Note: the PDK is modified. The flow below ran on IHP SG13G2 with a modified .lib file, in which the cells' delays, pin capacitances and power were randomly rescaled. The results are therefore not those of the original IHP SG13G2. The other PDK files (.lef, .gds, wire RC) are unchanged.

<file path="src/rtl/branch_pc_unit.sv">
// Fetch PC generator with branch/jump redirect, one-cycle wrong-path flush,
// hazard stall hold and a count of redirects taken.
module branch_pc_unit #(
    parameter logic [15:0] RESET_PC = 16'h0000
) (
    input  logic        clk,
    input  logic        rst,
    input  logic        stall,
    input  logic [15:0] id_pc,
    input  logic        br_valid,
    input  logic        cond_true,
    input  logic        br_uncond,
    input  logic [15:0] br_offset,
    input  logic        jr_valid,
    input  logic [15:0] jr_target,
    output logic [15:0] pc,
    output logic [15:0] pc_plus1,
    output logic        flush,
    output logic [15:0] taken_cnt
);

    // state | meaning
    // RUN   | normal fetch, redirect requests from ID are evaluated
    // FLUSH | instruction in IF/ID is wrong-path; requests ignored, flush=1
    typedef enum logic {RUN = 1'b0, FLUSH = 1'b1} state_t;

    state_t      state, state_next;
    logic [15:0] pc_next;
    logic [15:0] cnt_next;
    logic        redirect;
    logic [15:0] target;

    always_ff @(posedge clk or negedge rst) begin
        if (!rst) begin
            state     <= RUN;
            pc        <= RESET_PC;
            taken_cnt <= 16'h0000;
        end else begin
            state     <= state_next;
            pc        <= pc_next;
            taken_cnt <= cnt_next;
        end
    end

    always_comb begin
        redirect   = 1'b0;
        target     = pc_plus1;
        state_next = state;
        pc_next    = pc;
        cnt_next   = taken_cnt;
        if (state == RUN && !stall) begin
            if (jr_valid) begin
                redirect = 1'b1;
                target   = jr_target;
            end else if (br_uncond || (br_valid && cond_true)) begin
                redirect = 1'b1;
                target   = id_pc + 16'd1 + br_offset;
            end
        end
        // stall freezes everything, including a pending FLUSH
        if (!stall) begin
            if (redirect) begin
                state_next = FLUSH;
                pc_next    = target;
                cnt_next   = taken_cnt + 16'd1;
            end else begin
                state_next = RUN;
                pc_next    = pc_plus1;
            end
        end
    end

    always_comb begin
        pc_plus1 = pc + 16'd1;
        flush    = (state == FLUSH);
    end

endmodule
</file>
<file path="config.mk">
export PLATFORM = ihp-sg13g2
export DESIGN_NAME = branch_pc_unit
export DESIGN_NICKNAME = d
export VERILOG_FILES = /design/src/rtl/branch_pc_unit.sv
export SDC_FILE = /design/constraint.sdc
export NUM_CORES = 1
export LEC_CHECK = 0
export CORE_ASPECT_RATIO = 0.8
export CORE_UTILIZATION = 60
export CTS_CLUSTER_SIZE = 6
export DETAILED_ROUTE_END_ITERATION = 7
export DONT_BUFFER_PORTS = 1
export GPL_ROUTABILITY_DRIVEN = 1
export GPL_TIMING_DRIVEN = 0
export HOLD_SLACK_MARGIN = 0.03
export LIB_FILES = /design/modified/sg13g2_stdcell_typ_1p20V_25C.lib
export PLACE_DENSITY = 0.77
export SYNTH_ARGS = -nofsm -noshare
export SYNTH_HDL_FRONTEND = slang
export SYNTH_SLANG_ARGS = --single-unit
</file>
<file path="constraint.sdc">
create_clock -name clk -period 6.8 [get_ports clk]
set_input_delay 1.36 -clock clk [delete_from_list [all_inputs] [get_ports clk]]
set_output_delay 1.36 -clock clk [all_outputs]
set_load 0.005 [all_outputs]
</file>
<file path="ihp-sg13g2_excerpts/config.mk">
# Some lines of ihp-sg13g2/config.mk
# A value set with ?= is a default, which the design's own settings replace.
export DONT_USE_CELLS += \
sg13g2_lgcp_1 \
sg13g2_sighold \
sg13g2_slgcp_1 \
sg13g2_dfrbp_2
export MIN_ROUTING_LAYER    ?= Metal2
export MAX_ROUTING_LAYER    ?= Metal5
</file>
<file path="ihp-sg13g2_excerpts/tech.lef">
# Some lines of ihp-sg13g2/lef/sg13g2_tech.lef
LAYER Metal2
  TYPE ROUTING ;
  DIRECTION VERTICAL ;
  PITCH 0.48 ;
  WIDTH 0.20 ;
END Metal2
LAYER Metal3
  TYPE ROUTING ;
  DIRECTION HORIZONTAL ;
  PITCH 0.42 ;
  WIDTH 0.20 ;
END Metal3
LAYER Metal4
  TYPE ROUTING ;
  DIRECTION VERTICAL ;
  PITCH 0.48 ;
  WIDTH 0.20 ;
END Metal4
LAYER Metal5
  TYPE ROUTING ;
  DIRECTION HORIZONTAL ;
  PITCH 0.42 ;
  WIDTH 0.20 ;
END Metal5
# Some lines of ihp-sg13g2/lef/sg13g2_stdcell.lef
SITE CoreSite
  CLASS CORE ;
  SIZE 0.48 BY 3.78 ;
END CoreSite
</file>
<file path="ihp-sg13g2_excerpts/setRC.tcl">
# Some lines of ihp-sg13g2/setRC.tcl
# Resistance in kohm and capacitance in pF, per um of wire. Final timing uses extracted values instead.
set_layer_rc -layer Metal2 -resistance 2.53519E-03 -capacitance 1.69121E-04
set_layer_rc -layer Metal3 -resistance 1.54329E-03 -capacitance 1.82832E-04
set_layer_rc -layer Metal4 -resistance 6.31424E-04 -capacitance 1.66454E-04
set_layer_rc -layer Metal5 -resistance 6.84051E-04 -capacitance 8.57431E-05
set_wire_rc -signal -resistance 2.07259E-03 -capacitance 1.73072E-04
set_wire_rc -clock -resistance 2.48603E-03 -capacitance 1.44812E-04
</file>
<file path="ihp-sg13g2_excerpts/modified/cells.lib">
/* Modified .lib (not the original IHP SG13G2 values) */
/* Excerpt of the modified library that the flow read. It holds, for a selection of cell families,
   the type with the most total area after synthesis of run 1. It also covers part of the worst
   setup path after layout of run 1. Delay tables are given for some arcs of that path, cut to the
   rows and columns near its slews and loads. Further tables are examples, with their first few
   index points only. Everything else is left out. */
/* /design/modified/sg13g2_stdcell_typ_1p20V_25C.lib (modified) */
library (sg13g2_stdcell_typ_1p20V_25C) {
  delay_model : table_lookup;
  capacitive_load_unit (1,pf);
  leakage_power_unit : "1pW";
  time_unit : "1ns";
  voltage_unit : "1V";
  input_threshold_pct_fall : 50;
  input_threshold_pct_rise : 50;
  nom_voltage : 1.2;
  output_threshold_pct_fall : 50;
  output_threshold_pct_rise : 50;
  slew_lower_threshold_pct_fall : 20;
  slew_lower_threshold_pct_rise : 20;
  slew_upper_threshold_pct_fall : 80;
  slew_upper_threshold_pct_rise : 80;
  power_lut_template (POWER_7x7ds1) {
    variable_1 : input_transition_time;
    variable_2 : total_output_net_capacitance;
  }
  lu_table_template (TIMING_DELAY_7x7ds1) {
    variable_1 : input_net_transition;
    variable_2 : total_output_net_capacitance;
  }
  power_lut_template (passive_POWER_7x1ds1) {
    variable_1 : input_transition_time;
  }
  cell (sg13g2_a21oi_1) {
    area : 9.072;
    cell_leakage_power : 111.043;
    pin (Y) {
      direction : "output";
      function : "!((A1*A2)+B1)";
      max_capacitance : 0.3;
      timing () {
        related_pin : "A1";
        timing_sense : negative_unate;
        timing_type : combinational;
        cell_rise (TIMING_DELAY_7x7ds1) {
          index_1 ("0.0186, 0.0966, 0.174");
          index_2 ("0.001, 0.0234");
          values ( \
            "0.0619215, 0.235888", \
            "0.0958951, 0.278734", \
            "0.114492, 0.314757" \
          );
        }
      }
    }
    pin (A1) {
      direction : "input";
      capacitance : 0.00271253;
    }
    pin (A2) {
      direction : "input";
      capacitance : 0.00274454;
    }
    pin (B1) {
      direction : "input";
      capacitance : 0.00259046;
    }
  }
  cell (sg13g2_and2_1) {
    area : 9.072;
    cell_leakage_power : 162.38;
    pin (X) {
      direction : "output";
      function : "(A*B)";
      max_capacitance : 0.3;
    }
    pin (A) {
      direction : "input";
      capacitance : 0.00287309;
    }
    pin (B) {
      direction : "input";
      capacitance : 0.00286582;
    }
  }
  cell (sg13g2_and4_1) {
    area : 14.5152;
    pin (X) {
      direction : "output";
      function : "(A*B*C*D)";
      max_capacitance : 0.3;
      timing () {
        related_pin : "A";
        timing_sense : positive_unate;
        timing_type : combinational;
        cell_rise (TIMING_DELAY_7x7ds1) {
          index_1 ("0.174, 0.3294, 0.6408");
          index_2 ("0.001, 0.0234");
          values ( \
            "0.261059, 0.391987", \
            "0.318544, 0.452594", \
            "0.400791, 0.544712" \
          );
        }
      }
    }
    pin (A) {
      direction : "input";
      capacitance : 0.00267784;
    }
    pin (B) {
      direction : "input";
      capacitance : 0.00282024;
    }
    pin (C) {
      direction : "input";
      capacitance : 0.00281504;
    }
    pin (D) {
      direction : "input";
      capacitance : 0.00282404;
    }
  }
  cell (sg13g2_buf_1) {
    area : 7.2576;
    cell_leakage_power : 155.547;
    pin (X) {
      direction : "output";
      function : "A";
      max_capacitance : 0.3;
    }
    pin (A) {
      direction : "input";
      capacitance : 0.00239919;
    }
  }
  cell (sg13g2_buf_8) {
    area : 23.5872;
    pin (X) {
      direction : "output";
      function : "A";
      max_capacitance : 2.4;
      timing () {
        related_pin : "A";
        timing_sense : positive_unate;
        timing_type : combinational;
        cell_rise (TIMING_DELAY_7x7ds1) {
          index_1 ("0.0966, 0.174, 0.3294");
          index_2 ("0.001, 0.1872");
          values ( \
            "0.0992992, 0.177757", \
            "0.125373, 0.205911", \
            "0.163075, 0.248344" \
          );
        }
      }
    }
    pin (A) {
      direction : "input";
      capacitance : 0.00907973;
    }
  }
  cell (sg13g2_dfrbpq_1) {
    area : 48.9888;
    cell_leakage_power : 821.931;
    pin (Q) {
      direction : "output";
      function : "IQ";
      max_capacitance : 0.3;
      timing () {
        related_pin : "CLK";
        timing_sense : non_unate;
        timing_type : rising_edge;
        cell_rise (TIMING_DELAY_7x7ds1) {
          index_1 ("0.0186, 0.0966");
          index_2 ("0.001, 0.0234");
          values ( \
            "0.234468, 0.332334", \
            "0.290824, 0.389553" \
          );
        }
      }
    }
    pin (CLK) {
      direction : "input";
      capacitance : 0.00301895;
      internal_power () {
        rise_power (passive_POWER_7x1ds1) {
          index_1 ("0.0186, 0.0966");
          values ( \
            "0.0125934, 0.012153" \
          );
        }
      }
    }
    pin (D) {
      direction : "input";
      capacitance : 0.00154739;
    }
    pin (RESET_B) {
      direction : "input";
      capacitance : 0.00554446;
    }
    ff (IQ,IQN) {
      clear : "RESET_B'";
      clocked_on : "CLK";
      next_state : "D";
    }
  }
  cell (sg13g2_inv_1) {
    area : 5.4432;
    cell_leakage_power : 105.215;
    pin (Y) {
      direction : "output";
      function : "!(A)";
      max_capacitance : 0.3;
      timing () {
        related_pin : "A";
        timing_sense : negative_unate;
        timing_type : combinational;
        cell_rise (TIMING_DELAY_7x7ds1) {
          index_1 ("0.0186, 0.0966");
          index_2 ("0.001, 0.0234");
          values ( \
            "0.0273511, 0.112913", \
            "0.0529784, 0.169414" \
          );
        }
      }
    }
    pin (A) {
      direction : "input";
      capacitance : 0.00341227;
    }
  }
  cell (sg13g2_mux2_1) {
    area : 18.144;
    cell_leakage_power : 487.751;
    pin (X) {
      direction : "output";
      function : "(!S*A0)+(S*A1)";
      max_capacitance : 0.3;
      timing () {
        related_pin : "A0";
        timing_sense : positive_unate;
        timing_type : combinational;
        cell_rise (TIMING_DELAY_7x7ds1) {
          index_1 ("0.0186, 0.0966");
          index_2 ("0.001, 0.0234, 0.039");
          values ( \
            "0.080873, 0.153164, 0.198604", \
            "0.117227, 0.189858, 0.235397" \
          );
        }
      }
    }
    pin (A0) {
      direction : "input";
      capacitance : 0.00361472;
    }
    pin (A1) {
      direction : "input";
      capacitance : 0.00374999;
    }
    pin (S) {
      direction : "input";
      capacitance : 0.0065654;
    }
  }
  cell (sg13g2_nand2_1) {
    area : 7.2576;
    cell_leakage_power : 135.68;
    pin (Y) {
      direction : "output";
      function : "!(A*B)";
      max_capacitance : 0.3;
    }
    pin (A) {
      direction : "input";
      capacitance : 0.00392486;
    }
    pin (B) {
      direction : "input";
      capacitance : 0.00405024;
    }
  }
  cell (sg13g2_nand4_1) {
    area : 10.8864;
    pin (Y) {
      direction : "output";
      function : "!(A*B*C*D)";
      max_capacitance : 0.3;
      timing () {
        related_pin : "D";
        timing_sense : negative_unate;
        timing_type : combinational;
        cell_fall (TIMING_DELAY_7x7ds1) {
          index_1 ("0.0186, 0.0966, 0.174, 0.3294, 0.6408");
          index_2 ("0.001, 0.0234, 0.039");
          values ( \
            "0.134389, 0.422642, 0.621171", \
            "0.176246, 0.469776, 0.66889", \
            "0.20493, 0.507766, 0.707752", \
            "0.247034, 0.573504, 0.778519", \
            "0.303967, 0.684251, 0.903314" \
          );
        }
      }
    }
    pin (A) {
      direction : "input";
      capacitance : 0.0039046;
    }
    pin (B) {
      direction : "input";
      capacitance : 0.00409406;
    }
    pin (C) {
      direction : "input";
      capacitance : 0.00411954;
    }
    pin (D) {
      direction : "input";
      capacitance : 0.0040791;
    }
  }
  cell (sg13g2_nor2_1) {
    area : 7.2576;
    cell_leakage_power : 80.4358;
    pin (Y) {
      direction : "output";
      function : "!(A+B)";
      max_capacitance : 0.3;
    }
    pin (A) {
      direction : "input";
      capacitance : 0.00285824;
    }
    pin (B) {
      direction : "input";
      capacitance : 0.00274392;
    }
  }
  cell (sg13g2_nor3_2) {
    area : 16.3296;
    pin (Y) {
      direction : "output";
      function : "!(A+B+C)";
      max_capacitance : 0.6;
      timing () {
        related_pin : "A";
        timing_sense : negative_unate;
        timing_type : combinational;
        cell_rise (TIMING_DELAY_7x7ds1) {
          index_1 ("0.3294, 0.6408");
          index_2 ("0.001, 0.0468");
          values ( \
            "0.150384, 0.42448", \
            "0.174476, 0.500961" \
          );
        }
      }
    }
    pin (A) {
      direction : "input";
      capacitance : 0.00541411;
    }
    pin (B) {
      direction : "input";
      capacitance : 0.00540669;
    }
    pin (C) {
      direction : "input";
      capacitance : 0.00523754;
    }
  }
  cell (sg13g2_o21ai_1) {
    area : 9.072;
    cell_leakage_power : 127.906;
    pin (Y) {
      direction : "output";
      function : "!((A1+A2)*B1)";
      max_capacitance : 0.3;
      timing () {
        related_pin : "A1";
        timing_sense : negative_unate;
        timing_type : combinational;
        cell_rise (TIMING_DELAY_7x7ds1) {
          index_1 ("0.0186, 0.0966");
          index_2 ("0.001, 0.0234");
          values ( \
            "0.0675099, 0.225863", \
            "0.0963018, 0.258592" \
          );
        }
      }
      internal_power () {
        related_pin : "B1";
        rise_power (POWER_7x7ds1) {
          index_1 ("0.0186, 0.0966");
          index_2 ("0.001, 0.0234");
          values ( \
            "0.00215767, 0.00281199", \
            "0.00196227, 0.00251127" \
          );
        }
      }
    }
    pin (A1) {
      direction : "input";
      capacitance : 0.00461902;
    }
    pin (A2) {
      direction : "input";
      capacitance : 0.00457662;
    }
    pin (B1) {
      direction : "input";
      capacitance : 0.00439719;
    }
  }
  cell (sg13g2_or2_1) {
    area : 9.072;
    cell_leakage_power : 218.3;
    pin (X) {
      direction : "output";
      function : "(A+B)";
      max_capacitance : 0.3;
      timing () {
        related_pin : "A";
        timing_sense : positive_unate;
        timing_type : combinational;
        cell_rise (TIMING_DELAY_7x7ds1) {
          index_1 ("0.0186, 0.0966");
          index_2 ("0.001, 0.0234");
          values ( \
            "0.0620034, 0.134575", \
            "0.102883, 0.176031" \
          );
        }
      }
    }
    pin (A) {
      direction : "input";
      capacitance : 0.00271563;
    }
    pin (B) {
      direction : "input";
      capacitance : 0.00252683;
    }
  }
  cell (sg13g2_xnor2_1) {
    area : 14.5152;
    cell_leakage_power : 360.319;
    pin (Y) {
      direction : "output";
      function : "!(A^B)";
      max_capacitance : 0.3;
      timing () {
        related_pin : "B";
        timing_sense : non_unate;
        timing_type : combinational;
        cell_rise (TIMING_DELAY_7x7ds1) {
          index_1 ("0.174, 0.3294");
          index_2 ("0.001, 0.0234");
          values ( \
            "0.121143, 0.325646", \
            "0.15237, 0.403647" \
          );
        }
      }
      internal_power () {
        related_pin : "B";
        rise_power (POWER_7x7ds1) {
          index_1 ("0.0186, 0.0966");
          index_2 ("0.001, 0.0234, 0.039");
          values ( \
            "0.0125684, 0.0125161, 0.012231", \
            "0.0120356, 0.0122847, 0.0122242" \
          );
        }
      }
    }
    pin (A) {
      direction : "input";
      capacitance : 0.00680237;
    }
    pin (B) {
      direction : "input";
      capacitance : 0.00615686;
    }
  }
}
</file>
The following results are with the modified .lib, not the original.
* Yosys cells after proc, flatten, opt, wreduce, memory -nomap -nowiden *
Index checks and enable logic that the tools add are counted.

word-level totals
  flip-flop bits (word level) = 33
  word-level logic and storage cells = 22
  output and inout port bits = 49
  bits of input ports = 55

operators by class
  multiplexer cells = 8
  bitwise operators = 2
  add/subtract/negate cells = 4
  reductions and logical operators = 5

operators with widths
  kind                                           number
  2-to-1 mux 16 bit                              4
  adder 16 x 1 -> 16 bit, second input constant  3
  adder 16 bit                                   1
  2-to-1 mux 1 bit                               4
  logical AND 1 bit                              2
  inverter 1 bit                                 2
  AND reduction 2 bit                            1
  logical NOT 1 bit                              1
  logical OR 1 bit                               1

* Longest topological paths before layout *
Gate-level depths: netlist of run 1.

  word-level depth = 6
  gate-level depth with buffers = 12
  mapped depth without buffers = 8

* Least setup slack after synthesis of run 1 *
OpenSTA, ideal clock, no wires.

  path kind = input-to-reg
  start = input stall
  end = register taken_cnt[15]
  stages = 12
  data required time = 6.605 ns
  arrival = 3.481 ns
  path slack = 3.124 ns
  path buffers = 4
  library setup time = 0.195 ns
  path through = or2_1 -> buf_2 -> a21oi_2 -> and3_1 -> buf_1 -> and4_1 -> and3_1 -> buf_2 -> and4_1 -> buf_1 -> nand4_1 -> xnor2_1

on the way
  word-level cells in the longest chain between the ends = 4
  elaborated cells on any way between the ends = 5
  those cells by class = 1 x mux; 1 x bitwise; 3 x reduce/logical

ends and longest elaborated chain
  element                            RTL line  RTL
  start, declared                    8         input logic stall,
  logical NOT 1 bit                  n/a
  logical AND 1 bit                  51        if (state == RUN && !stall) begin
  2-to-1 mux 1 bit                   51
  AND reduction 2 bit (no line) (*)  n/a
  end signal, assigned               41        taken_cnt <= cnt_next;
  end, declared                      19        output logic [15:0] taken_cnt

Every way passes the cells marked *; elsewhere a longest branch is shown, timed or not.
A chain may end at the register's enable or synchronous reset.

* Worst setup path after layout of run 1 *
  start = register pc[0]
  end = output pc_plus1[15]

on the way
  word-level cells in the longest chain between the ends = 1

ends and longest elaborated chain
  element                 RTL line  RTL
  start, declared         16        output logic [15:0] pc,
  start signal, assigned  40        pc <= pc_next;
  adder 16 x 1 -> 16 bit  74        pc_plus1 = pc + 16'd1;
  end, declared           17        output logic [15:0] pc_plus1,

No other way between the ends.

* Cells and area after synthesis of run 1, for the excerpt's cell types *
instances and area
  cell                           number  area (sq um)
  dfrbpq_1                       33      1,616.6
  xnor2_1                        38      551.6
  o21ai_1                        41      372.0
  a21oi_1                        26      235.9
  nor2_1                         31      225.0
  nand2_1                        30      217.7
  buf_1                          28      203.2
  inv_1                          18      98.0
  and2_1                         10      90.7
  nand4_1                        8       87.1
  and4_1                         4       58.1
  mux2_1                         3       54.4
  buf_8                          2       47.2
  or2_1                          4       36.3
  nor3_2                         1       16.3
  types not in the excerpt (15)  107     1,227.9
  all cells                      384     5,137.9

* Cell delays on the worst setup path of the routed design of run 1 *
With extracted wires. A load is pins plus wire; the timer also models wire resistance, so a delay can differ from the table's value at that load.

launch
  path kind = reg-to-output
  launch clock arrival = 0.2335 ns

arcs
  cell      arc       edges         input wire delay (ns)  input slew (ns)  output load (pF)  arc delay (ns)  output arrival (ns)
  dfrbpq_1  CLK -> Q  rise -> rise  0.0000                 0.0423           0.0200            0.3346          0.5681
  buf_8     A -> X    rise -> rise  0.0002                 0.1327           0.0111            0.1158          0.6840
  buf_1     A -> X    rise -> rise  0.0001                 0.0263           0.0432            0.1841          0.8682
  and4_1    A -> X    rise -> rise  0.0003                 0.1917           0.0033            0.2811          1.1496
  buf_2     A -> X    rise -> rise  0.0000                 0.0668           0.0274            0.1270          1.2766
  nand4_1   D -> Y    rise -> fall  0.0003                 0.0700           0.0321            0.5646          1.8415
  nor3_2    A -> Y    fall -> rise  0.0005                 0.6146           0.0336            0.4016          2.2436
  nand4_1   D -> Y    rise -> fall  0.0003                 0.3386           0.0108            0.3927          2.6366
  xnor2_1   B -> Y    fall -> rise  0.0002                 0.2706           0.0156            0.2929          2.9296

end of the path
  arrival = 2.9299 ns
  data required time = 5.4400 ns
  path slack = 2.5101 ns

The following results are with the modified .lib, not the original.
==> results of run 1 <==
## state kept, by name, indices dropped and copies added (netlist names)
name       flops
taken_cnt     16
flush          1
pc            16
## worst reg2reg max path: stages, from the launching register on
cell,delay (ns)
dfrbpq_1,0.33
buf_8,0.12
buf_1,0.18
and4_1,0.28
buf_2,0.13
nand4_1,0.56
nor3_2,0.40
nand3_1,0.39
xnor2_1,0.28
nand2b_1,0.21
nand4_1,0.20
o21ai_1,0.13
## area by class of cell
class	instances	share of cell area
buffer	33	0.0517
clock buffer	9	0.0243
clock inverter	7	0.00709
inverter	18	0.0182
multi-input combinational	300	0.586
sequential	33	0.301
timing repair buffer	9	0.0122
## cells by family after synthesis
logic type             share of synthesized area
AND/OR/NAND/NOR                            0.244
AO/OA/AOI/OAI                              0.200
XOR/XNOR                                   0.158
buffers and inverters                     0.0731
flip-flops                                 0.315
multiplexers                              0.0106
## through the flow
step	setup slack, ns	area [sq um]	power, mW	cells	hold WS, ns
2_1_floorplan	3.12	5140	0.550	384	0.413
3_3_place_gp	2.93	5140	0.586	384	0.446
3_5_place_dp	2.84	5200	0.594	393	0.452
4_1_cts	2.55	5370	0.714	409	0.469
5_1_grt	2.24	5370	0.747	409	0.498
6_report	2.51	5370	0.712	409	0.459
## how the worst max path moves through the flow
stage                                endpoint  slack, ns
finish                           pc_plus1[15]       2.51
global route                     pc_plus1[14]       2.24
floorplan           taken_cnt[15]$_DFFE_PN0P_       3.12
global placement    taken_cnt[15]$_DFFE_PN0P_       2.93
detailed placement               pc_plus1[15]       2.84
CTS                              pc_plus1[15]       2.55
## cells in the final DEF (no fill, tap or decap), types with 2 or more instances in the layout
master	instances
nor4_1	3
nand3b_1	4
buf_1	37
and4_1	4
or3_1	2
and3_1	2
inv_1	25
a21o_1	9
a221oi_1	11
nand2_1	30
a22oi_1	12
mux2_1	3
xnor2_1	38
buf_2	3
nand3_1	17
nand2b_1	6
or2_1	4
buf_4	9
dfrbpq_1	33
a21oi_1	26
and2_1	10
buf_8	2
nor2b_1	6
o21ai_1	41
xor2_1	18
nand4_1	8
nor3_1	12
nor2_1	31
## where the power goes
part | switching, mW | internal (mW)
Sequential | 0.0390 | 0.364
Clock | 0.0527 | 0.0688
Combinational | 0.0876 | 0.100
Total | 0.179 | 0.532
## layer usage
layer / track usage / vias to the layer above / share of wire
Metal5: 0 / - / 0
Metal4: 0.00289 / 0 / 0.026
Metal3: 0.164 / 64 / 0.49
Metal2: 0.224 / 1253 / 0.48
Metal1: - / 1393 / -
==> out/qor.txt, run 1 <==
Clock period minus final worst setup slack: 4.29 ns
Crit path launch: pc[0]$_DFFE_PN0N_
Transition time at the pin with the least slew margin: 0.615 ns
Path length in cells of the critical path: 8
Cts repair resizes: 0
Vias in the first global route: 2678
Sum of routed wire segments on Metal2: 5580 microns
Count of cells along the worst hold path: 1
Number of nets still failing antenna checks after routing: 0
Share of the yosys chip area belonging to registers: 0.315
Area of the multi-input gates: 3150 sq um
Type of the worst setup path: flop to primary output
Yosys top cell area share: 0.315
Period utilisation layout: 0.631
Overall die width: 138 microns
Slowest-stage cell, CP: nand4_1
Leading post-synthesis cells by instance count: o21ai_1, xnor2_1, dfrbpq_1, nor2_1, nand2_1
Crit end category: primary output
Maximum achievable frequency: 0.233 GHz
Maximum ir drop on the vdd rail: 2.59 mV
Post-synthesis net count: 439
Via density: 6.63
Antenna violations before repair: 0
# port buffers: 0
Syn Std Cell Area: 5140 sq um
Setup skew after layout: 0.00712 ns
Startpoint of the worst hold path: taken_cnt[15]$_DFFE_PN0P_
Clock latency on the worst-skew pair: 0.24 ns
Kind of launch point of the worst setup path: flop
Clk buf depth: 2
WP data required: 5.44 ns
Largest area contributor in the synthesized netlist: dfrbpq_1
Starting density of the core: 0.627
Commonest register cell after synthesis: dfrbpq_1
Number of hold violations in the final report: 0
Gate count after technology mapping: 384
Antenna diodes: 0
Number of H-tree levels: 3
P per Cell Area: 133 nW/um^2
Count of TritonRoute iterations in the first routing pass: 4
HPWL Detailed: 9530 microns
Proportion of layout cells with a drive suffix above 1: 0.0391
Worst Reg-to-Reg Cells: 11
Result of the run: finished, final reports clean
Std-Cell Rows: 21
DRT iter0 DRCs: 122
Root buffer selected by CTS: buf_4
Routed WL: 11500 microns
DR DRC count: 0
Number of buffers inserted by hold repair at cts: 0
Average instance area after synthesis: 13.4 sq um
Floorplan die height: 118 microns
Highest net fanout along the worst path: 8
Top-level port count: 104
Metal3 WL post-DR: 5640 microns
TritonCTS clock tree: done
Final Max Slew Viols: 0
DR WL Metal4: 300 microns
Register area: 1620 sq um
Most area-consuming cells after synthesis: dfrbpq_1, xnor2_1, o21ai_1, xor2_1, a21oi_1
Number of buffers created by CTS: 9
Cell mode on critical path: nand4_1
Pins over their fanout limit: 0
RSZ-0062 raised after global routing: false
Cell leakage power: 263 nW
Highest cell delay on the worst timing path: 0.56 ns
First-pass GRT wire length: 17800 microns
Cell with the most instances after synthesis: o21ai_1
Count of fill cells added during filler insertion: 447
Worst hold path type: flop to flop
Count of different cell masters after synthesis: 30
Max Cap Violations: 0
Gpl congestion: 0.545
Final setup fails: 0
Placeable core area: 8190 sq um
Total GRT Usage: 0.0957
Worst path cell trace: buf_8, buf_1, and4_1, buf_2, nand4_1, nor3_2, nand4_1, xnor2_1
Total number of vias: 2710
Wire per inst: 28.2 microns
Hold-critical path endpoint: taken_cnt[15]$_DFFE_PN0P_
Aggregate global routing overflow: 0
# Post-CTS Setup Buffers: 0
Area growth from synthesis to layout: 4.56%
Final core occ: 0.656
Num Clock Sinks: 33
Cell family with most CP delay: simple AND/OR/NAND/NOR gates
Yosys Warn Count: 1
Reg-to-reg startpoint: pc[0]$_DFFE_PN0N_
Tap cell count: 0
Clock-pin transition on the worst setup and hold timing paths: 0.04 ns
Critical path buffer and inverter count: 3
Die footprint: 16300 sq um
Final net count: 459
Flop-to-flop setup slack: 3.40 ns
Worst reg2reg path endpoint: pc[14]$_DFFE_PN0N_
Worst-case headroom to the max-slew limit: 0.755
Setup TNS after final layout: 0 ns
Arrival time of the worst setup path: 2.93 ns
Flops & latches, synth: 33
Largest net degree at the start of global routing: 34
No activity file was read; power rests on OpenSTA's default activity.
==> inputs of run 2 (changes only) <==
--- a/config.mk
+++ b/config.mk
@@ -6,7 +6,7 @@
 export NUM_CORES = 1
 export LEC_CHECK = 0
 export CORE_ASPECT_RATIO = 0.8
-export CORE_UTILIZATION = 60
+export CORE_UTILIZATION = 58
 export CTS_CLUSTER_SIZE = 6
 export DETAILED_ROUTE_END_ITERATION = 7
 export DONT_BUFFER_PORTS = 1
@@ -14,7 +14,7 @@
 export GPL_TIMING_DRIVEN = 0
 export HOLD_SLACK_MARGIN = 0.03
 export LIB_FILES = /design/modified/sg13g2_stdcell_typ_1p20V_25C.lib
-export PLACE_DENSITY = 0.77
+export PLACE_DENSITY = 0.78
 export SYNTH_ARGS = -nofsm -noshare
 export SYNTH_HDL_FRONTEND = slang
 export SYNTH_SLANG_ARGS = --single-unit
==> constraint.sdc (replaced) <==
create_clock -name clk -period 3.7 [get_ports clk]
set_input_delay 0.74 -clock clk [delete_from_list [all_inputs] [get_ports clk]]
set_output_delay 0.74 -clock clk [all_outputs]
set_load 0.005 [all_outputs]
The following results are with the modified .lib, not the original.
==> run 2 against run 1 <==
  * Via count is 1.1% higher
  * Clock power is 84% higher
  * Global-route usage down 0.11 points
  * Final area increased by 0.30%
  * Cell count up 0.49%
  * Clock-buffer cell count unchanged
  * Combinational power grew 83%
  * Non-clock buffer count rose by 2
  * Total power grew 84%
  * Die area increased by 2.5%
  * Critical path type unchanged
  * Largest cell class unchanged
  * Largest power group unchanged
==> out/qor.txt, run 2 (synthesized netlist as in run 1, its figures left out) <==
Count of cells along the worst hold path: 1 (unchanged)
Cts repair resizes: 0 (unchanged)
Highest cell delay on the worst timing path: 0.41 ns (-0.15 ns)
Proportion of layout cells with a drive suffix above 1: 0.0414 (+0.00224)
Via density: 6.67 (+0.62%)
Slowest-stage cell, CP: nand3_1
Vias in the first global route: 2663 (-0.56%)
Aggregate global routing overflow: 0 (unchanged)
Area growth from synthesis to layout: 4.87%
# port buffers: 0 (unchanged)
Pins over their fanout limit: 0 (unchanged)
Worst Reg-to-Reg Cells: 12 (+1)
RSZ-0062 raised after global routing: false
Worst hold-check slack: 0.458 ns (-0.000136 ns)
Crit end category: primary output
Total GRT Usage: 0.0946 (-0.00114)
Number of buffers created by CTS: 9 (unchanged)
Kind of launch point of the worst setup path: flop
Clock-pin transition on the worst setup and hold timing paths: 0.04 ns (about the same)
Tot Pwr: 1.31 mW (+84%)
Maximum ir drop on the vdd rail: 3.78 mV (+46%)
Number of hold violations in the final report: 0 (unchanged)
Setup TNS after final layout: 0 ns (unchanged)
Antenna violations before repair: 0 (unchanged)
Number of H-tree levels: 3 (unchanged)
Metal3 WL post-DR: 5430 microns (-3.6%)
Floorplan die height: 119 microns (+1.2%)
Top-level port count: 104 (unchanged)
Worst path cell trace: buf_8, buf_1, and4_1, buf_2, nand4_1, buf_2, nor3_2, nand3_1, xnor2_1
DR WL Metal4: 479 microns (+60%)
Clock latency on the worst-skew pair: 0.25 ns (about the same)
Final setup fails: 0 (unchanged)
Starting density of the core: 0.619 (-0.00863)
Worst-case headroom to the max-slew limit: 0.840 (+0.0850)
Tap cell count: 0 (unchanged)
Sum of routed wire segments on Metal2: 5750 microns (+3.1%)
Std-Cell Rows: 21 (unchanged)
Wire per inst: 28.4 microns (+0.77%)
HPWL Detailed: 9650 microns (+1.3%)
Final net count: 461 (+0.44%)
Highest net fanout along the worst path: 8 (unchanged)
Worst hold path type: flop to flop
Count of TritonRoute iterations in the first routing pass: 4 (unchanged)
Placeable core area: 8310 sq um (+1.4%)
Setup skew after layout: 0.00927 ns (+0.00215 ns)
Root buffer selected by CTS: buf_4
Die footprint: 16700 sq um (+2.5%)
Period utilisation layout: 0.911
Largest net degree at the start of global routing: 34 (unchanged)
Uppermost layer routed: Metal4
Clk buf depth: 2 (unchanged)
Num Clock Sinks: 33 (unchanged)
Final Max Slew Viols: 0 (unchanged)
Routed WL: 11700 microns (+1.3%)
Commonest non-fill, non-tap cell in the layout: o21ai_1
Cell mode on critical path: buf_2
Antenna diodes: 0 (unchanged)
Maximum achievable frequency: 0.297 GHz
WP data required: 2.96 ns (-2.48 ns)
DR DRC count: 0 (unchanged)
Area of the multi-input gates: 3150 sq um (unchanged)
Top library cells by usage in the layout, fill and taps aside: o21ai_1, buf_1, xnor2_1, dfrbpq_1, nor2_1
Count of fill cells added during filler insertion: 450 (+0.67%)
Cell leakage power: 273 nW (+3.8%)
Register area: 1620 sq um (unchanged)
Total number of vias: 2740 (+1.1%)
Arrival time of the worst setup path: 2.63 ns (-0.30 ns)
Gpl congestion: 0.543 (-0.33%)
TritonCTS clock tree: done
DRT iter0 DRCs: 152 (+25%)
Max Cap Violations: 0 (unchanged)
Clock period minus final worst setup slack: 3.37 ns
Number of nets still failing antenna checks after routing: 0 (unchanged)
Overall die width: 140 microns (+1.3%)
First-pass GRT wire length: 17700 microns (-0.41%)
P per Cell Area: 243 nW/um^2 (+83%)
Type of the worst setup path: flop to primary output
Transition time at the pin with the least slew margin: 0.401 ns (-0.213 ns)
Result of the run: finished, final reports clean
run 2: cell types whose count changed in the layout (fill, tap and decap cells not counted):
cell,delta
buf_1,+1
buf_2,+1
run 2: area by class of cell:
type                       count  area share
sequential                    33       0.300
buffer                        33      0.0515
clock inverter                 7     0.00707
inverter                      18      0.0182
timing repair buffer          11      0.0152
multi-input combinational    300       0.584
clock buffer                   9      0.0242
run 2: final timing paths:
kind	to	slack, ns	from
worst max-delay path	pc_plus1[14]	0.33	pc[0]$_DFFE_PN0N_
worst max register to register	pc[14]$_DFFE_PN0N_	0.55	pc[0]$_DFFE_PN0N_
worst min register to register	taken_cnt[15]$_DFFE_PN0P_	0.46	taken_cnt[15]$_DFFE_PN0P_
min in group asynchronous	pc[14]$_DFFE_PN0N_	0.64	rst
worst min-delay path	taken_cnt[15]$_DFFE_PN0P_	0.46	taken_cnt[15]$_DFFE_PN0P_
max in group asynchronous	pc[7]$_DFFE_PN0N_	3.02	rst
run 2: repair_timing:
action | 4_1_cts | 5_1_grt
hold buffers | 0 | 0
setup buffers | 0 | 2
setup endpoints to repair | 0 | 5
endpoints found under the hold margin | 0 | 0
run 2: metal layers:
layer | vias up | track usage
Metal1 | 1402 | -
Metal2 | 1245 | 0.228
Metal3 | 93 | 0.156
Metal4 | 0 | 0.00367
Metal5 | - | 0
run 2: through the flow:
| step | util | setup slack (ns) | cell area (sq um) | instances |
|---|---|---|---|---|
| 2_1_floorplan | - | 0.644 | 5140 | 384 |
| 5_1_grt | 0.649 | 0.102 | 5390 | 411 |
| 3_3_place_gp | 0.619 | 0.445 | 5140 | 384 |
| 3_5_place_dp | 0.626 | 0.331 | 5200 | 393 |
| 4_1_cts | 0.647 | 0.0192 | 5370 | 409 |
| 6_report | 0.649 | 0.328 | 5390 | 411 |
run 2: power by group:
group	internal [mW]	switching [mW]	total, mW
logic	0.184	0.160	0.344
registers	0.668	0.0723	0.741
clock network	0.126	0.0985	0.225
total	0.979	0.331	1.31
run 2: worst max-delay path, delay by kind of cell, from the launching register on:
kind	cells	cell delay (ns)
buffers and inverters	4	0.57
XOR/XNOR	1	0.33
AND/OR/NAND/NOR	4	1.15
flip-flops	1	0.33
==> inputs of run 3 (changes only) <==
--- a/config.mk
+++ b/config.mk
@@ -6,7 +6,7 @@
 export NUM_CORES = 1
 export LEC_CHECK = 0
 export CORE_ASPECT_RATIO = 0.8
-export CORE_UTILIZATION = 58
+export CORE_UTILIZATION = 60
 export CTS_CLUSTER_SIZE = 6
 export DETAILED_ROUTE_END_ITERATION = 7
 export DONT_BUFFER_PORTS = 1
==> constraint.sdc (replaced) <==
create_clock -name clk -period 3.75 [get_ports clk]
set_input_delay 0.75 -clock clk [delete_from_list [all_inputs] [get_ports clk]]
set_output_delay 0.75 -clock clk [all_outputs]
set_load 0.005 [all_outputs]
The following results are with the modified .lib, not the original.
==> run 3 against run 2 <==
  * Utilization rose by 0.82 points
  * Global-route usage is 0.25 points higher
  * Combinational power fell by 1%
  * Clock skew decreased by 0.0049 ns
  * Largest power group unchanged
  * Register-to-register slack hardly changed
  * Wire length grew 0.38%
==> out/qor.txt, run 3 (synthesized netlist as in run 1, its figures left out) <==
Result of the run: finished, final reports clean
Worst hold-check slack: 0.463 ns (+0.00459 ns)
P per Cell Area: 240 nW/um^2 (-1.4%)
# Post-CTS Setup Buffers: 0 (unchanged)
Final Max Slew Viols: 0 (unchanged)
Starting density of the core: 0.627 (+0.00863)
Final setup fails: 0 (unchanged)
Antenna diodes: 0 (unchanged)
Commonest non-fill, non-tap cell in the layout: o21ai_1
Overall die width: 138 microns (-1.3%)
Sum of routed wire segments on Metal2: 5600 microns (-2.6%)
Number of nets still failing antenna checks after routing: 0 (unchanged)
Proportion of layout cells with a drive suffix above 1: 0.0415 (+0.000101)
WP data required: 3.00 ns (+0.04 ns)
HPWL Detailed: 9760 microns (+1.1%)
Clock latency on the worst-skew pair: 0.24 ns (about the same)
Maximum ir drop on the vdd rail: 2.23 mV (-41%)
Floorplan die height: 118 microns (-1.2%)
Worst-case headroom to the max-slew limit: 0.843 (+0.00331)
Std-Cell Rows: 21 (unchanged)
Final net count: 460 (-0.22%)
Crit end category: primary output
Tap cell count: 0 (unchanged)
Max Cap Violations: 0 (unchanged)
Largest net degree at the start of global routing: 34 (unchanged)
Clk buf depth: 2 (unchanged)
DR WL Metal4: 521 microns (+8.8%)
Total GRT Usage: 0.0971 (+0.00250)
Transition time at the pin with the least slew margin: 0.393 ns (-0.00830 ns)
Kind of launch point of the worst setup path: flop
Clock-pin transition on the worst setup and hold timing paths: 0.04 ns (about the same)
Root buffer selected by CTS: buf_4
First-pass GRT wire length: 17700 microns (+0.32%)
Worst hold path type: flop to flop
Highest net fanout along the worst path: 8 (unchanged)
DRT iter0 DRCs: 195 (+28%)
Uppermost layer routed: Metal4
DR DRC count: 0 (unchanged)
Number of hold violations in the final report: 0 (unchanged)
Aggregate global routing overflow: 0 (unchanged)
Cts repair resizes: 0 (unchanged)
Placeable core area: 8190 sq um (-1.4%)
Total number of vias: 2754 (+0.51%)
Area growth from synthesis to layout: 4.73%
Top library cells by usage in the layout, fill and taps aside: o21ai_1, xnor2_1, buf_1, dfrbpq_1, nor2_1
Via density: 6.72 (+0.76%)
Clock period minus final worst setup slack: 3.43 ns
Period utilisation layout: 0.914
Type of the worst setup path: flop to primary output
RSZ-0062 raised after global routing: false
Number of buffers created by CTS: 9 (unchanged)
Tot Pwr: 1.29 mW (-1.5%)
Count of TritonRoute iterations in the first routing pass: 4 (unchanged)
Vias in the first global route: 2648 (-0.56%)
Die footprint: 16300 sq um (-2.4%)
Count of cells along the worst hold path: 1 (unchanged)
# port buffers: 0 (unchanged)
Cell leakage power: 265 nW (-2.8%)
Maximum achievable frequency: 0.292 GHz
Metal3 WL post-DR: 5580 microns (+2.8%)
TritonCTS clock tree: done
Arrival time of the worst setup path: 2.68 ns (+0.05 ns)
Number of H-tree levels: 3 (unchanged)
Routed WL: 11700 microns (+0.38%)
Post-layout worst setup margin: 0.322 ns (-0.00583 ns)
Pins over their fanout limit: 0 (unchanged)
Number of buffers inserted by hold repair at cts: 0 (unchanged)
Worst Reg-to-Reg Cells: 12 (unchanged)
Setup TNS after final layout: 0 ns (unchanged)
Setup skew after layout: 0.00439 ns (-0.00488 ns)
Top-level port count: 104 (unchanged)
Num Clock Sinks: 33 (unchanged)
Wire per inst: 28.6 microns (+0.62%)
Antenna violations before repair: 0 (unchanged)
Worst slack after detailed placement: 0.434 ns (+0.102 ns)
Gpl congestion: 0.550 (+1.3%)
## run 3: worst paths after layout
kind | from | to | slack, ns
worst max-delay path | pc[0]$_DFFE_PN0N_ | pc_plus1[14] | 0.32
worst min-delay path | taken_cnt[15]$_DFFE_PN0P_ | taken_cnt[15]$_DFFE_PN0P_ | 0.46
worst max register to register | pc[0]$_DFFE_PN0N_ | pc[14]$_DFFE_PN0N_ | 0.54
worst min register to register | taken_cnt[15]$_DFFE_PN0P_ | taken_cnt[15]$_DFFE_PN0P_ | 0.46
max in group asynchronous | rst | taken_cnt[15]$_DFFE_PN0P_ | 3.05
min in group asynchronous | rst | taken_cnt[3]$_DFFE_PN0P_ | 0.65
## run 3: final cells by class
cell class	instances	area (sq um)
multi-input combinational	300	3150
fill	436	2810
sequential	33	1620
buffer	33	278
clock buffer	9	131
inverter	18	98.0
timing repair buffer	10	74.4
clock inverter	7	38.1
## run 3: stage by stage
stage | utilization | cell area [sq um] | cells
floorplan | - | 5140 | 384
global placement | 0.627 | 5140 | 384
detailed placement | 0.635 | 5200 | 393
CTS | 0.656 | 5370 | 409
global route | 0.657 | 5380 | 410
finish | 0.657 | 5380 | 410
## run 3: worst max-delay path, stage by stage (launching register included)
cell and delay, ns:
dfrbpq_1 0.33, buf_8 0.11, buf_1 0.18, and4_1 0.28
buf_2 0.13, nand4_1 0.29, buf_2 0.19, nor3_2 0.26
nand3_1 0.38, xnor2_1 0.29
## run 3: routing by layer
layer   up-vias  global-route usage
Metal5        -                   0
Metal4        0                   0
Metal3       84               0.163
Metal2     1276               0.234
Metal1     1394                   -
## run 3: power by group
group / total, mW / switching (mW) / internal, mW
logic: 0.340 / 0.158 / 0.182
clock network: 0.219 / 0.0941 / 0.125
registers: 0.732 / 0.0724 / 0.659
